## src/rtl/pulse2level_pkg.sv

```systemverilog
// rtl/pulse2level_pkg.sv - shared FSM state type and default hold length for pulse2level
package pulse2level_pkg;

    typedef enum logic {
        IDLE = 1'b0,
        HOLD = 1'b1
    } state_t;

    localparam int DEFAULT_HOLD_CYCLES = 16;

endpackage

```

## src/rtl/hold_counter.sv

```systemverilog
// rtl/hold_counter.sv - loadable down counter with zero flag, saturating at 0
module hold_counter #(
    parameter int CNT_W = 5
) (
    input  logic             clk,
    input  logic             rst,
    input  logic             clr,
    input  logic             load,
    input  logic             dec,
    input  logic [CNT_W-1:0] load_value,
    output logic [CNT_W-1:0] count,
    output logic             zero
);

    always_ff @(posedge clk) begin
        if (rst || clr) begin
            count <= '0;
        end else if (load) begin
            count <= load_value;
        end else if (dec && (count != '0)) begin
            count <= count - CNT_W'(1);
        end
    end

    assign zero = (count == '0);

endmodule

```

## src/rtl/pulse2level.sv

```systemverilog
// rtl/pulse2level.sv - stretches a trigger pulse into a HOLD_CYCLES-long level
// Define PULSE2LEVEL_RETRIG_EN to let triggers during a hold extend it.
module pulse2level
    import pulse2level_pkg::*;
#(
    parameter int HOLD_CYCLES = DEFAULT_HOLD_CYCLES,
    parameter int CNT_W       = $clog2(HOLD_CYCLES + 1)
) (
    input  logic             clk,
    input  logic             rst,
    input  logic             pulse_in,
    input  logic             clear,
    output logic             level_out,
    output logic             done,
    output logic [CNT_W-1:0] remain
);

`ifdef PULSE2LEVEL_RETRIG_EN
    localparam bit RETRIG = 1'b1;
`else
    localparam bit RETRIG = 1'b0;
`endif

    localparam logic [CNT_W-1:0] RELOAD = CNT_W'(HOLD_CYCLES - 1);

    state_t state;
    state_t state_next;
    logic   done_next;
    logic   cnt_load;
    logic   cnt_dec;
    logic   cnt_clr;
    logic   cnt_zero;

    always_comb begin
        state_next = state;
        done_next  = 1'b0;
        cnt_load   = 1'b0;
        cnt_dec    = 1'b0;
        cnt_clr    = 1'b0;
        if (clear) begin
            state_next = IDLE;
            cnt_clr    = 1'b1;
        end else begin
            case (state)
                IDLE: begin
                    if (pulse_in) begin
                        state_next = HOLD;
                        cnt_load   = 1'b1;
                    end
                end
                HOLD: begin
                    if (RETRIG && pulse_in) begin
                        cnt_load = 1'b1;
                    end else if (cnt_zero) begin
                        state_next = IDLE;
                        done_next  = 1'b1;
                    end else begin
                        cnt_dec = 1'b1;
                    end
                end
                default: begin
                    state_next = IDLE;
                    cnt_clr    = 1'b1;
                end
            endcase
        end
    end

    // level_out is its own flop so the output never depends on decode logic
    always_ff @(posedge clk) begin
        if (rst) begin
            state     <= IDLE;
            level_out <= 1'b0;
            done      <= 1'b0;
        end else begin
            state     <= state_next;
            level_out <= (state_next == HOLD);
            done      <= done_next;
        end
    end

    hold_counter #(
        .CNT_W (CNT_W)
    ) u_hold_counter (
        .clk        (clk),
        .rst        (rst),
        .clr        (cnt_clr),
        .load       (cnt_load),
        .dec        (cnt_dec),
        .load_value (RELOAD),
        .count      (remain),
        .zero       (cnt_zero)
    );

endmodule
```

## config.mk

```make
export PLATFORM = ihp-sg13g2
export DESIGN_NAME = pulse2level
export DESIGN_NICKNAME = d
export VERILOG_FILES = /design/src/rtl/pulse2level_pkg.sv /design/src/rtl/hold_counter.sv /design/src/rtl/pulse2level.sv
export SDC_FILE = /design/constraint.sdc
export NUM_CORES = 1
export LEC_CHECK = 0
export ABC_AREA = 0
export BUFFER_PORTS_ARGS = -buffer_cell sg13g2_buf_2
export CAP_MARGIN = 20
export CORE_AREA = 24 24 87 90
export CTS_CLUSTER_DIAMETER = 50
export DETAILED_ROUTE_END_ITERATION = 12
export DIE_AREA = 0 0 111 114
export GPL_ROUTABILITY_DRIVEN = 0
export GPL_TIMING_DRIVEN = 0
export HOLD_SLACK_MARGIN = 0.06
export PLACE_DENSITY = 0.42
export SETUP_SLACK_MARGIN = 0.5
export SLEW_MARGIN = 30
export SYNTH_ARGS = -nofsm -noshare
export SYNTH_HDL_FRONTEND = slang
export SYNTH_HIERARCHICAL = 1
export SYNTH_SLANG_ARGS = --single-unit
```

## constraint.sdc

```tcl
create_clock -name clk -period 3.4 [get_ports clk]
set_clock_uncertainty 0.1 [all_clocks]
set_input_delay 0.68 -clock clk [delete_from_list [all_inputs] [get_ports clk]]
set_output_delay 0.68 -clock clk [all_outputs]
set_load 0.02 [all_outputs]
```

## ihp-sg13g2_excerpts/config.mk

```make
# Some lines of ihp-sg13g2/config.mk
# A value set with ?= is a default, which the design's own settings replace.
export DONT_USE_CELLS += \
sg13g2_lgcp_1 \
sg13g2_sighold \
sg13g2_slgcp_1 \
sg13g2_dfrbp_2
export MIN_ROUTING_LAYER    ?= Metal2
export MAX_ROUTING_LAYER    ?= Metal5
```

## ihp-sg13g2_excerpts/tech.lef

```lef
# Some lines of ihp-sg13g2/lef/sg13g2_tech.lef
LAYER Metal1
  TYPE ROUTING ;
  DIRECTION HORIZONTAL ;
  PITCH 0.42 ;
  WIDTH 0.16 ;
END Metal1
LAYER Metal2
  TYPE ROUTING ;
  DIRECTION VERTICAL ;
  PITCH 0.48 ;
  WIDTH 0.20 ;
END Metal2
LAYER Metal3
  TYPE ROUTING ;
  DIRECTION HORIZONTAL ;
  PITCH 0.42 ;
  WIDTH 0.20 ;
END Metal3
LAYER Metal4
  TYPE ROUTING ;
  DIRECTION VERTICAL ;
  PITCH 0.48 ;
  WIDTH 0.20 ;
END Metal4
LAYER Metal5
  TYPE ROUTING ;
  DIRECTION HORIZONTAL ;
  PITCH 0.42 ;
  WIDTH 0.20 ;
END Metal5
# Some lines of ihp-sg13g2/lef/sg13g2_stdcell.lef
SITE CoreSite
  CLASS CORE ;
  SIZE 0.48 BY 3.78 ;
END CoreSite
```

## ihp-sg13g2_excerpts/setRC.tcl

```tcl
# Some lines of ihp-sg13g2/setRC.tcl
# kohm/um and pF/um, for estimates until the routed wires are extracted.
set_layer_rc -layer Metal2 -resistance 2.53519E-03 -capacitance 1.69121E-04
set_layer_rc -layer Metal3 -resistance 1.54329E-03 -capacitance 1.82832E-04
set_layer_rc -layer Metal4 -resistance 6.31424E-04 -capacitance 1.66454E-04
set_layer_rc -layer Metal5 -resistance 6.84051E-04 -capacitance 8.57431E-05
set_wire_rc -signal -resistance 2.07259E-03 -capacitance 1.73072E-04
set_wire_rc -clock -resistance 2.48603E-03 -capacitance 1.44812E-04
```

## ihp-sg13g2_excerpts/cells.lib

```liberty
/* Parts of the Liberty data used for synthesis and timing (excerpt, values as in the source). It
   holds, for a selection of cell families, the type with the most total area after synthesis of run
   1. Some cells of the worst setup path after synthesis of run 1 are included. Delay tables are
   given for some arcs of that path. The other tables are samples, cut to their first index points.
   Everything else is left out. */
/* ihp-sg13g2/lib/sg13g2_stdcell_typ_1p20V_25C.lib */
library (sg13g2_stdcell_typ_1p20V_25C) {
  delay_model : table_lookup;
  capacitive_load_unit (1,pf);
  leakage_power_unit : "1pW";
  time_unit : "1ns";
  voltage_unit : "1V";
  input_threshold_pct_fall : 50;
  input_threshold_pct_rise : 50;
  nom_temperature : 25;
  nom_voltage : 1.2;
  output_threshold_pct_fall : 50;
  output_threshold_pct_rise : 50;
  slew_lower_threshold_pct_fall : 20;
  slew_lower_threshold_pct_rise : 20;
  slew_upper_threshold_pct_fall : 80;
  slew_upper_threshold_pct_rise : 80;
  operating_conditions (sg13g2_stdcell_typ_1p20V_25C) {
    process : 1;
    temperature : 25;
    voltage : 1.2;
  }
  power_lut_template (POWER_7x7ds1) {
    variable_1 : input_transition_time;
    variable_2 : total_output_net_capacitance;
  }
  lu_table_template (TIMING_DELAY_7x7ds1) {
    variable_1 : input_net_transition;
    variable_2 : total_output_net_capacitance;
  }
  power_lut_template (passive_POWER_7x1ds1) {
    variable_1 : input_transition_time;
  }
  cell (sg13g2_a221oi_1) {
    area : 14.5152;
    cell_leakage_power : 157.856;
    pin (Y) {
      direction : "output";
      function : "!((A1*A2)+(B1*B2)+C1)";
      max_capacitance : 0.3;
    }
    pin (A1) {
      direction : "input";
      capacitance : 0.00296655;
    }
    pin (A2) {
      direction : "input";
      capacitance : 0.00300247;
    }
    pin (B1) {
      direction : "input";
      capacitance : 0.00292453;
    }
    pin (B2) {
      direction : "input";
      capacitance : 0.00302059;
    }
    pin (C1) {
      direction : "input";
      capacitance : 0.0028559;
    }
  }
  cell (sg13g2_and2_1) {
    area : 9.072;
    cell_leakage_power : 137.61;
    pin (X) {
      direction : "output";
      function : "(A*B)";
      max_capacitance : 0.3;
    }
    pin (A) {
      direction : "input";
      capacitance : 0.00254256;
    }
    pin (B) {
      direction : "input";
      capacitance : 0.00253612;
    }
  }
  cell (sg13g2_dfrbpq_1) {
    area : 48.9888;
    cell_leakage_power : 510.516;
    pin (Q) {
      direction : "output";
      function : "IQ";
      max_capacitance : 0.3;
    }
    pin (CLK) {
      direction : "input";
      capacitance : 0.00276968;
      internal_power () {
        rise_power (passive_POWER_7x1ds1) {
          index_1 ("0.0186, 0.0966");
          values ( \
            "0.0110468, 0.0106605" \
          );
        }
      }
    }
    pin (D) {
      direction : "input";
      capacitance : 0.00141962;
    }
    pin (RESET_B) {
      direction : "input";
      capacitance : 0.00508666;
    }
    ff (IQ,IQN) {
      clear : "RESET_B'";
      clocked_on : "CLK";
      next_state : "D";
    }
  }
  cell (sg13g2_inv_1) {
    area : 5.4432;
    cell_leakage_power : 63.0032;
    pin (Y) {
      direction : "output";
      function : "!(A)";
      max_capacitance : 0.3;
      timing () {
        related_pin : "A";
        timing_sense : negative_unate;
        timing_type : combinational;
        cell_fall (TIMING_DELAY_7x7ds1) {
          index_1 ("0.0186, 0.0966, 0.174, 0.3294, 0.6408, 1.263, 2.5074");
          index_2 ("0.001, 0.0234, 0.039, 0.0648, 0.108, 0.18, 0.3");
          values ( \
            "0.0198838, 0.0721482, 0.106608, 0.163526, 0.258838, 0.417664, 0.68239", \
            "0.0396842, 0.11785, 0.155482, 0.21366, 0.309006, 0.467732, 0.732414", \
            "0.0504068, 0.151895, 0.196172, 0.259858, 0.357974, 0.517016, 0.781368", \
            "0.0639681, 0.20284, 0.259958, 0.33725, 0.447722, 0.613551, 0.87889", \
            "0.0825663, 0.278092, 0.355484, 0.457674, 0.59548, 0.788178, 1.07181", \
            "0.10692, 0.382434, 0.493138, 0.633677, 0.820791, 1.06594, 1.40599", \
            "0.138582, 0.518518, 0.678865, 0.883179, 1.1421, 1.4823, 1.92415" \
          );
        }
      }
      internal_power () {
        related_pin : "A";
        rise_power (POWER_7x7ds1) {
          index_1 ("0.0186, 0.0966");
          index_2 ("0.001, 0.0234, 0.039");
          values ( \
            "0.00151837, 0.00195253, 0.00194656", \
            "0.00151792, 0.00171085, 0.00178751" \
          );
        }
      }
    }
    pin (A) {
      direction : "input";
      capacitance : 0.00286745;
    }
  }
  cell (sg13g2_nand3_1) {
    area : 9.072;
    cell_leakage_power : 87.1848;
    pin (Y) {
      direction : "output";
      function : "!(A*B*C)";
      max_capacitance : 0.3;
    }
    pin (A) {
      direction : "input";
      capacitance : 0.00287977;
    }
    pin (B) {
      direction : "input";
      capacitance : 0.00300949;
    }
    pin (C) {
      direction : "input";
      capacitance : 0.00297917;
    }
  }
  cell (sg13g2_nand4_1) {
    area : 10.8864;
    pin (Y) {
      direction : "output";
      function : "!(A*B*C*D)";
      max_capacitance : 0.3;
      timing () {
        related_pin : "B";
        timing_sense : negative_unate;
        timing_type : combinational;
        cell_rise (TIMING_DELAY_7x7ds1) {
          index_1 ("0.0186, 0.0966, 0.174, 0.3294, 0.6408, 1.263, 2.5074");
          index_2 ("0.001, 0.0234, 0.039, 0.0648, 0.108, 0.18, 0.3");
          values ( \
            "0.0312434, 0.0946567, 0.137975, 0.210129, 0.329152, 0.528686, 0.860693", \
            "0.059887, 0.138172, 0.182566, 0.254297, 0.374038, 0.57377, 0.905449", \
            "0.0758231, 0.173476, 0.222421, 0.296577, 0.416669, 0.615867, 0.947887", \
            "0.0962333, 0.228698, 0.289446, 0.3749, 0.502147, 0.703886, 1.03609", \
            "0.121581, 0.309181, 0.391028, 0.501839, 0.654373, 0.874783, 1.21514", \
            "0.147528, 0.412491, 0.529128, 0.678987, 0.884307, 1.15649, 1.54115", \
            "0.16614, 0.536214, 0.705146, 0.924847, 1.20701, 1.57712, 2.06782" \
          );
        }
      }
    }
    pin (A) {
      direction : "input";
      capacitance : 0.00287103;
    }
    pin (B) {
      direction : "input";
      capacitance : 0.00301034;
    }
    pin (C) {
      direction : "input";
      capacitance : 0.00302907;
    }
    pin (D) {
      direction : "input";
      capacitance : 0.00299934;
    }
  }
  cell (sg13g2_nor3_1) {
    area : 9.072;
    pin (Y) {
      direction : "output";
      function : "!(A+B+C)";
      max_capacitance : 0.3;
      timing () {
        related_pin : "B";
        timing_sense : negative_unate;
        timing_type : combinational;
        cell_rise (TIMING_DELAY_7x7ds1) {
          index_1 ("0.0186, 0.0966, 0.174, 0.3294, 0.6408, 1.263, 2.5074");
          index_2 ("0.001, 0.0234, 0.039, 0.0648, 0.108, 0.18, 0.3");
          values ( \
            "0.0713288, 0.270165, 0.406929, 0.632144, 1.00944, 1.63824, 2.68612", \
            "0.0964829, 0.298894, 0.436026, 0.66196, 1.03993, 1.66866, 2.71678", \
            "0.112423, 0.325133, 0.462346, 0.688677, 1.06671, 1.69619, 2.74478", \
            "0.133441, 0.375226, 0.51581, 0.743072, 1.12124, 1.75103, 2.80035", \
            "0.161297, 0.45986, 0.614888, 0.851935, 1.23404, 1.86441, 2.91316", \
            "0.203621, 0.587076, 0.772111, 1.03961, 1.44614, 2.08793, 3.13766", \
            "0.268895, 0.768212, 1.00489, 1.33168, 1.80298, 2.50073, 3.58586" \
          );
        }
      }
    }
    pin (A) {
      direction : "input";
      capacitance : 0.00301098;
    }
    pin (B) {
      direction : "input";
      capacitance : 0.00302226;
    }
    pin (C) {
      direction : "input";
      capacitance : 0.00289876;
    }
  }
}
```

---- Word level (Yosys, flattened, before mapping) ----
Index checks and enable logic that the tools add are counted.
storage, ports and cells
  bits in registers ....................... 7
  input port bits ......................... 4
  output and inout port bits .............. 7
  logic and storage cells ................. 25
operators by class
  add/sub/neg operators ................... 1
  muxes and demuxes ....................... 11
  bitwise operators ....................... 1
  reduce and logical (&&, ||, !) cells .... 8
operators with widths
  kind                                              number
  2-to-1 mux 1 bit                                  8
  2-to-1 mux 4 bit                                  2
  logical NOT 5 bit                                 1
  nonzero test 5 bit                                1
  subtractor 5 x 1 -> 5 bit, second input constant  1
  OR reduction 2 bit                                2
  OR reduction 3 bit                                1
  case mux 1 bit (2 select lines)                   1
  nonzero test 2 bit                                1
  logical AND 1 bit                                 1
  logical OR 1 bit                                  1
  inverter 1 bit                                    1

---- Depth between registers and ports, before layout ----
Gate-level depths: netlist of run 1.
  word-level depth ........................ 7
  mapped depth ............................ 6
  gate-level depth less buffers ........... 6

---- Modules after synthesis ----
Netlist of run 1, hierarchy kept.
by module, submodules not included
  module        times used  cells an instance  area each (um^2)
  hold_counter  1           39                 560.6
  pulse2level   1           13                 196.0

---- Worst setup path after synthesis of run 1 ----
No wires, ideal clock.
  kind .................................... input to register
  start point ............................. input pulse_in
  end point ............................... register u_hold_counter.count[2]
  arrival ................................. 1.261 ns
  path slack .............................. 1.914 ns
  cell stages on the path ................. 5
  buffers on the path ..................... 0
  cells stage by stage .................... inv_1 > nor3_1 > inv_1 > nand4_1 > nand3_1
between the ends
  cells in the longest elaborated chain, start to end .. 4
RTL lines
  item                                                           RTL line            source
  start: declaration                                             pulse2level.sv:11   input logic pulse_in,
  2-to-1 mux 1 bit (*)                                           pulse2level.sv:46   if (pulse_in) begin
  2-to-1 mux 1 bit (*)                                           pulse2level.sv:44   case (state)
  2-to-1 mux 1 bit (*)                                           pulse2level.sv:40   if (clear) begin
  via cnt_load                                                   pulse2level.sv:29   logic cnt_load;
  2-to-1 mux 4 bit / nonzero test 2 bit (equally long branches)  -
  end signal: assignment                                         hold_counter.sv:19  count <= load_value;
  end signal: assignment                                         hold_counter.sv:21  count <= count - CNT_W'(1);
  end: declaration                                               hold_counter.sv:11  output logic [CNT_W-1:0] count,
The timed path passes the listed nets; every way through them passes the cells marked *.
A chain may end at the register's enable or synchronous reset.

---- Worst setup path after layout of run 1 ----
  start point ............................. input clear
  end point ............................... register u_hold_counter.count[3]
between the ends
  cells in the longest elaborated chain, start to end .. 3
RTL lines
  item                                 RTL line            source
  start: declaration                   pulse2level.sv:12   input logic clear,
  2-to-1 mux 1 bit                     pulse2level.sv:40
  via cnt_dec                          pulse2level.sv:30   logic cnt_dec;
  logical AND 1 bit                    hold_counter.sv:20  end else if (dec && (count != '0)) begin
  nonzero test 2 bit (no source line)  -
The timed path passes the listed nets, and every way through them passes these cells.

---- Cells and area after synthesis of run 1, for the excerpt's cell types ----
cells by type
  cell type         number  area (um^2)
  dfrbpq_1          7       342.9
  inv_1             9       49.0
  a221oi_1          2       29.0
  and2_1            3       27.2
  nand3_1           3       27.2
  nor3_1            3       27.2
  nand4_1           1       10.9
  other types (16)  24      243.1
  all cells         52      756.6

---- Cell delays on the worst setup path before layout of run 1 ----
No wires, ideal clock.
start of the path
  kind .................................... input to register
  input arrival ........................... 0.6800 ns
arc by arc
  cell type  arc     edges         input transition (ns)  load capacitance (pF)  arc delay (ns)
  inv_1      A to Y  rise to fall  0.0000                 0.0030                 0.0193
  nor3_1     B to Y  fall to rise  0.0127                 0.0261                 0.2914
  inv_1      A to Y  rise to fall  0.3558                 0.0119                 0.1357
  nand4_1    B to Y  fall to rise  0.1017                 0.0031                 0.0684
  nand3_1    B to Y  rise to fall  0.0482                 0.0014                 0.0658
end of the path
  arrival ................................. 1.2607 ns
  data required time ...................... 3.1748 ns
  path slack .............................. 1.9141 ns

==> flow_summary.json, run 1 <==
{
  "final_common_cell": "buf_2",
  "hold_path.class": "flip-flop to flip-flop",
  "yosys-top-cells-area": "dfrbpq_1 45%, inv_1 6.5%, a221oi_1 3.8%, a21oi_1 3.6%, and2_1 3.6%",
  "io_pins": 11,
  "combPwrFrac": 0.093,
  "finalInstanceArea_um2": 952.6,
  "path_cells": "buf_2, nor3_1, nand3_1, mux2_1, a21oi_2",
  "dr_wl_metal4_um": 18,
  "drv_fanout": 0,
  "ys_ff_latch": 7,
  "setup_violations": 0,
  "worstSetupStartpointType": "input pin",
  "reg2reg_from": "u_hold_counter/count[2]",
  "vias": 371,
  "dpl_cell_area_um2": 919.9,
  "p_int_uw": 138.2,
  "viasPerCell": 4.882,
  "place_ws_ns": 1.734,
  "grt_use_total": 0.01832,
  "synthToLayoutAreaGrowth_pct": 25.90,
  "drc": 0,
  "worst-r2r-setup-slack_ns": 2.08,
  "p_switching_uw": 31.98,
  "slew_violations": 0,
  "rows": 16,
  "port_buffers": 10,
  "worst_r2r_endpoint": "u_hold_counter/count[3]",
  "crit_path_max_incr_delay_ns": 0.26,
  "fmax_ghz": 0.6598,
  "first_pass_iters": 3,
  "root_buffer": "buf_2",
  "multi_input_area_um2": 342.9,
  "worstHoldPathCells": 2,
  "dr_wl_metal3_um": 730,
  "cts_tree": "done",
  "cp_slowest_cell": "nor3_1",
  "required_ns": 3.34,
  "layout_min_cycle_time_ns": 1.516,
  "p_leak_uw": 0.1789,
  "slew_headroom": 0.8788,
  "fill_cells": 277,
  "tapcell.inserted": 0,
  "regArea_um2": 342.9,
  "ir_drop_uv": 551.8,
  "setup_slack_ns": 1.884,
  "antenna_found_initial": 0,
  "fin_tns_setup_ns": 0,
  "hold_end": "u_hold_counter/count[2]",
  "power.density_mw_per_mm2": 178.8,
  "status": "finished, final reports clean",
  "clk-insertion-delay-late_ns": 0.16,
  "rsz0062_at_grt": "false",
  "synth_cell_type_count": 23,
  "antenna_cells": 0,
  "hpwlAfterDp_mm": 1.133,
  "cap_violations": 0,
  "wirelength_mm": 1.443,
  "grt_pass1_wl_mm": 2.311,
  "cts_buffers": 3,
  "hold_viol": 0,
  "synth.largest_area_cell": "dfrbpq_1",
  "cts_setup_buffers": 0,
  "worstSetupPathType": "input pin to flip-flop",
  "critPathArrivalTime_ns": 1.46,
  "syn_inst": 52,
  "antenna_left": 0,
  "coreArea_mm2": 0.003803,
  "synth_warnings": 4,
  "routedWlPerCell_um": 18.99,
  "syn_area_per_cell_um2": 14.55,
  "endpoint_kind": "flip-flop",
  "worst_pin_slew_ns": 0.3040,
  "synth_top_area_frac": 0.4532,
  "utilization": 0.2505,
  "die_area_mm2": 0.01265,
  "min_from": "u_hold_counter/count[2]",
  "layout_common_cells": "13 x buf_2, 11 x tiehi, 10 x inv_1",
  "die_h_um": 114,
  "first_global_vias": 384,
  "grt_max_degree": 9,
  "die_x_um": 111,
  "hold_buffers": 0,
  "fin_nets": 81,
  "drt_iter0_drc": 15,
  "syn-cell-area_um2": 756.6,
  "switching_share": 0.1877,
  "htree_levels": 1,
  "clock-sinks": 7,
  "drive_gt1_frac": 0.2105,
  "cts_resized": 0,
  "path_max_fanout": 6,
  "seqPwrFrac": 0.677,
  "pwr-share-clk": 0.230,
  "grt_overflow": 0,
  "clkTransAtPathRegs_ns": 0.05,
  "start_util": 0.1990,
  "reg2reg_depth": 6,
  "ys_seq_area_frac": 0.4532,
  "wl_metal2_um": 695,
  "period_share": 0.4458,
  "cts_buffer_depth": 2
}
## per-layer routing
layer / share of wire / GRT usage / vias to the layer above
Metal1: - / - / 214
Metal2: 0.48 / 0.04165 / 153
Metal3: 0.51 / 0.03268 / 4
Metal4: 0.012 / 0 / 0
Metal5: 0 / 0 / -
## sequential cells by signal, indices dropped and copies added (netlist names)
signal                count
u_hold_counter/count      5
done                      1
state                     1
## per-stage QoR
step	hold WS [ns]	total power (uW)	instances
2_1_floorplan	0.2848	126.8	61
3_3_place_gp	0.2591	132.5	71
3_5_place_dp	0.2607	132.9	72
4_1_cts	0.2753	172.8	76
5_1_grt	0.3035	179.1	76
6_report	0.2698	170.4	76
## logic make-up after synthesis
kind of cell	after synthesis	synth area share
other	3	0.02878
multiplexers	1	0.02398
flip-flops	7	0.4532
AND/OR/NAND/NOR	23	0.2950
buffers and inverters	9	0.06475
AO/OA/AOI/OAI	9	0.1343
## critical path, delay by kind of cell
family | cells | cell delay (ns)
buffers and inverters | 1 | 0.09
AOI/OAI and AO/OA | 1 | 0.06
and+or+nand+nor | 2 | 0.45
muxes | 1 | 0.17
## power by group through the flow
stage | registers [uW] | clock network (uW) | logic [uW]
finish | 115 | 39.2 | 15.9
global route | 115 | 45.8 | 18.1
CTS | 115 | 41.7 | 16.0
detailed placement | 117 | 0 | 15.9
global placement | 117 | 0 | 15.6
floorplan | 118 | 0 | 8.69
## Yosys cell counts, drive strengths merged
cell type	n
inv	9
dfrbpq	7
a21oi	4
nor2	4
and2	3
nand2	3
nand3	3
nor3	3
a221oi	2
o21ai	2
tiehi	2
a21o	1
mux2	1
nand2b	1
nand3b	1
nand4	1
nor2b	1
nor4	1
or2	1
or4	1
tielo	1
## area by class of cell
type / count / area share
Clock buffer: 3 / 0.02857
Inverter: 9 / 0.05143
Clock inverter: 1 / 0.005714
Timing Repair Buffer: 11 / 0.1029
Tie cell: 12 / 0.09143
Multi-Input combinational cell: 33 / 0.3600
Sequential cell: 7 / 0.3600
## how the worst max path moves through the flow
stage / cells past startpoint / slack [ns] / start / to
global placement: 6 / 1.65 / pulse_in / u_hold_counter/count[2]
CTS: 5 / 1.89 / clear / u_hold_counter/count[3]
finish: 5 / 1.88 / clear / u_hold_counter/count[3]
floorplan: 5 / 1.91 / pulse_in / u_hold_counter/count[2]
global route: 5 / 1.85 / clear / u_hold_counter/count[3]
detailed placement: 5 / 1.73 / clear / u_hold_counter/count[3]
(Power assumes the default switching activity.)
==> run 2, diff against run 1 <==
Clock period 3.4 ns to 1.5 ns, I/O delays scaled along.
==> flow_summary.json, run 2 (synthesis gave the netlist of run 1 again) <==
{
  "start_util": 0.1990,
  "root_buffer": "buf_2",
  "hold_buffers": 0,
  "drt_iter0_drc": 33,
  "utilization": 0.2939,
  "rows": 16,
  "coreArea_mm2": 0.003803,
  "layout_common_cells": "12 x buf_2, 11 x tiehi, 10 x inv_1, 10 x buf_1, 5 x dfrbpq_2",
  "critPathArrivalTime_ns": 1.02,
  "reg_top3": "u_hold_counter/count: 5 flops, done: 1 flops, state: 1 flops",
  "p_leak_uw": 0.1702,
  "viasPerCell": 4.632,
  "largest_register_ffs": 5,
  "tapcell.inserted": 0,
  "worstSetupStartpointType": "flip-flop",
  "cts_buffer_depth": 2,
  "slew_headroom": 0.9344,
  "power.density_mw_per_mm2": 358.4,
  "antenna_found_initial": 0,
  "first_pass_iters": 2,
  "final_common_cell": "buf_2",
  "htree_levels": 1,
  "drv_fanout": 0,
  "cap_violations": 0,
  "antenna_left": 0,
  "hold_path.class": "input pin to flip-flop",
  "status": "finished, final reports clean",
  "antenna_cells": 0,
  "drc": 0,
  "grt_use_total": 0.01906,
  "worst-r2r-setup-slack_ns": 0.42,
  "rsz0062_at_grt": "true",
  "vias": 403,
  "grt_max_degree": 9,
  "dr_wl_metal4_um": 23,
  "required_ns": 1.44,
  "wirelength_mm": 1.611,
  "path_max_fanout": 5,
  "period_share": 0.7176,
  "io_pins": 11,
  "fin_nets": 92,
  "fmax_ghz": 0.9290,
  "cts_buffers": 3,
  "clk-insertion-delay-late_ns": 0.16,
  "die_x_um": 111,
  "setup_violations": 0,
  "dr_wl_metal3_um": 609,
  "place_ws_ns": 0.3177,
  "hpwlAfterDp_mm": 1.161,
  "grt_overflow": 0,
  "cts_tree": "done",
  "clock-sinks": 7,
  "fin_tns_setup_ns": 0,
  "worst_pin_slew_ns": 0.1645,
  "setup_slack_ns": 0.4235,
  "drive_gt1_frac": 0.3218,
  "slew_violations": 0,
  "die_h_um": 114,
  "regMostFlops": "u_hold_counter/count",
  "synthToLayoutAreaGrowth_pct": 47.72,
  "die_area_mm2": 0.01265,
  "clkTransAtPathRegs_ns": 0.05,
  "endpoint_kind": "flip-flop",
  "first_global_vias": 407,
  "layout_min_cycle_time_ns": 1.076,
  "port_buffers": 10,
  "worstSetupPathType": "flip-flop to flip-flop",
  "routedWlPerCell_um": 18.52,
  "wl_metal2_um": 978,
  "ir_drop_uv": 1154,
  "grt_pass1_wl_mm": 2.469,
  "hold_viol": 0
}
-- run 2: cell types whose count changed in the layout (fill, tap and decap cells not counted), sizes merged --
| cell | change |
|---|---|
| buf | +11 |
-- run 2: cell type report --
cell class	instances	area (um2)
clock buffer	3	27.22
clock inverter	1	5.443
fill	272	2685
inverter	9	48.99
multi-input combinational	33	372.0
sequential	7	352.0
tie	12	87.09
timing repair buffer	22	225.0
-- run 2: worst max-delay path, cell delays in order (launching register included) --
cell,delay (ns)
dfrbpq_2,0.20
nor3_2,0.04
and2_2,0.09
nor3_2,0.14
nand3_1,0.15
mux2_1,0.17
a21oi_2,0.06
-- run 2: final timing paths --
path | startpoint | end | depth (start not counted)
min | rst | state | 2
min reg2reg | state | state | 2
max | u_hold_counter/count[4] | u_hold_counter/count[3] | 6
max reg2reg | u_hold_counter/count[4] | u_hold_counter/count[3] | 6
-- run 2: routing by layer --
metal | vias up | GRT usage | part of all wire
Metal1 | 235 | - | -
Metal2 | 166 | 0.05168 | 0.61
Metal3 | 2 | 0.02785 | 0.38
Metal4 | 0 | 0 | 0.014
Metal5 | - | 0 | 0
-- run 2: repair_timing --
action                     CTS  global route
hold endpoints to repair     0             0
setup endpoints to repair    5            10
gates cloned                 0             0
pin swaps                    7             6
resized for setup            1             6
setup buffers               10             1
-- run 2: stage by stage --
step           cell area (um2)  hold WS, ns  power, uW  instances
5_1_grt                   1118       0.1878      422.9         87
3_3_place_gp             943.5       0.2595      303.8         71
3_5_place_dp             950.7       0.2630      304.7         72
4_1_cts                   1061       0.1924      400.7         86
6_report                  1118       0.1975      400.6         87
2_1_floorplan            852.8       0.2575      290.3         61
-- run 2: report_power, final --
part,internal (uW),switching [uW]
clock,41.6,47.1
sequential,260,2.61
combinational,22.3,27.3
total,323,77.0
==> run 3, diff against run 2 <==
Clock period 1.5 ns to 1 ns, I/O delays scaled along.
==> flow_summary.json, run 3 (synthesis gave the netlist of run 1 again) <==
{
  "slew_violations": 0,
  "root_buffer": "buf_2",
  "place_inst": 72,
  "cts_tree": "done",
  "fmax_ghz": 0.9208,
  "worstSetupPathType": "flip-flop to flip-flop",
  "worst_pin_slew_ns": 0.1592,
  "hold_ws_ns": 0.09492,
  "cp_common_cell": "nor3_2",
  "regArea_um2": 355.6,
  "cap_violations": 0,
  "antenna_left": 0,
  "rows": 16,
  "fin_cells": 90,
  "die_x_um": 111,
  "coreArea_mm2": 0.003803,
  "die_h_um": 114,
  "dr_wl_metal3_um": 784,
  "wirelength_mm": 1.664,
  "drv_fanout": 0,
  "layout_common_cells": "11 x tiehi, 10 x inv_1, 10 x buf_1",
  "crit_path_max_incr_delay_ns": 0.20,
  "start_util": 0.1990,
  "required_ns": 0.94,
  "clk-insertion-delay-late_ns": 0.16,
  "synthToLayoutAreaGrowth_pct": 65.95,
  "period_share": 1.086,
  "grt_overflow": 0,
  "wl_metal2_um": 880,
  "power.density_mw_per_mm2": 491.2,
  "htree_levels": 1,
  "status": "complete, but fails checks",
  "hold_path.class": "input pin to flip-flop",
  "fin_tns_setup_ns": -0.2482,
  "routedWlPerCell_um": 18.49,
  "grt_use_total": 0.02030,
  "ir_drop_uv": 1246,
  "cts_buffers": 3,
  "cp_slowest_cell": "dfrbpq_2",
  "viasPerCell": 4.422,
  "cts_buffer_depth": 2,
  "slew_headroom": 0.9365,
  "clkTransAtPathRegs_ns": 0.05,
  "multi_input_area_um2": 370.1,
  "largest_register_ffs": 5,
  "fill_cells": 263,
  "final_common_cell": "tiehi",
  "utilization": 0.3302,
  "p_leak_uw": 0.1665,
  "hpwlAfterDp_mm": 1.169,
  "drive_gt1_frac": 0.3556,
  "clock-sinks": 7,
  "worstSetupStartpointType": "flip-flop",
  "first_global_vias": 433,
  "path_max_fanout": 5,
  "drt_iter0_drc": 11,
  "hold_buffers": 0,
  "hold_viol": 0,
  "vias": 398,
  "dr_wl_metal4_um": 0,
  "setup_violations": 5,
  "violations": "negative setup slack",
  "endpoint_kind": "flip-flop",
  "regMostFlops": "u_hold_counter/count",
  "critPathArrivalTime_ns": 1.03,
  "antenna_found_initial": 0,
  "rsz0062_at_grt": "true",
  "layout_min_cycle_time_ns": 1.086,
  "die_area_mm2": 0.01265,
  "antenna_cells": 0,
  "drc": 0,
  "io_pins": 11,
  "setup_slack_ns": -0.08597,
  "grt_max_degree": 9,
  "path_cells": "nor3_2, and2_1, nor3_2, nand3_1, mux2_1, a21oi_2",
  "grt_pass1_wl_mm": 2.570,
  "tapcell.inserted": 0,
  "first_pass_iters": 4,
  "port_buffers": 10,
  "reg_top3": "u_hold_counter/count: 5 flops, done: 1 flops, state: 1 flops",
  "fin_nets": 95
}
[run 3: worst max-delay path, delay by kind of cell (launching register included)]
| family | cells | cell delay (ns) |
|---|---|---|
| simple gates | 4 | 0.43 |
| compound gates | 1 | 0.06 |
| mux | 1 | 0.17 |
| flops | 1 | 0.20 |
[run 3: per-stage QoR]
stage | worst slack, ns | power, uW | instance area [um2]
floorplan | -0.03006 | 436.6 | 856.4
global placement | -0.1082 | 456.5 | 947.1
detailed placement | -0.1018 | 458.1 | 954.4
CTS | -0.1244 | 618.5 | 1187
global route | -0.1474 | 647.9 | 1256
finish | -0.08597 | 616.7 | 1256
[run 3: path summary, 6_finish.rpt]
path,start,to,slack [ns],cells past startpoint
min reg2reg,state,state,0.28,2
max reg2reg,u_hold_counter/count[2],u_hold_counter/count[3],-0.09,6
max,u_hold_counter/count[2],u_hold_counter/count[3],-0.09,6
min,rst,state,0.09,2
[run 3: power by group]
| part | internal (uW) | switching (uW) |
|---|---|---|
| Combinational | 45.1 | 41.2 |
| Clock | 62.4 | 73.2 |
| Sequential | 390 | 4.45 |
[run 3: metal layers]
| metal | global-route usage | vias up | share of wire |
|---|---|---|---|
| Metal5 | 0 | - | 0 |
| Metal3 | 0.03353 | 0 | 0.47 |
| Metal4 | 0 | 0 | 0 |
| Metal2 | 0.04975 | 156 | 0.53 |
| Metal1 | - | 242 | - |
[run 3: layout make-up]
type | count | share of cell area
clock buffers | 3 | 0.02168
multi-input cells | 33 | 0.2948
tie cells | 12 | 0.06936
repair buffers | 25 | 0.2876
flip-flops and latches | 7 | 0.2832
clock inverters | 1 | 0.004335
inverters | 9 | 0.03902
[run 3: repair_timing]
item	in CTS	in global routing
setup endpoints to repair	14	14
setup buffers	10	4
resized for setup	12	4
pin swaps	10	4
cloned	0	0
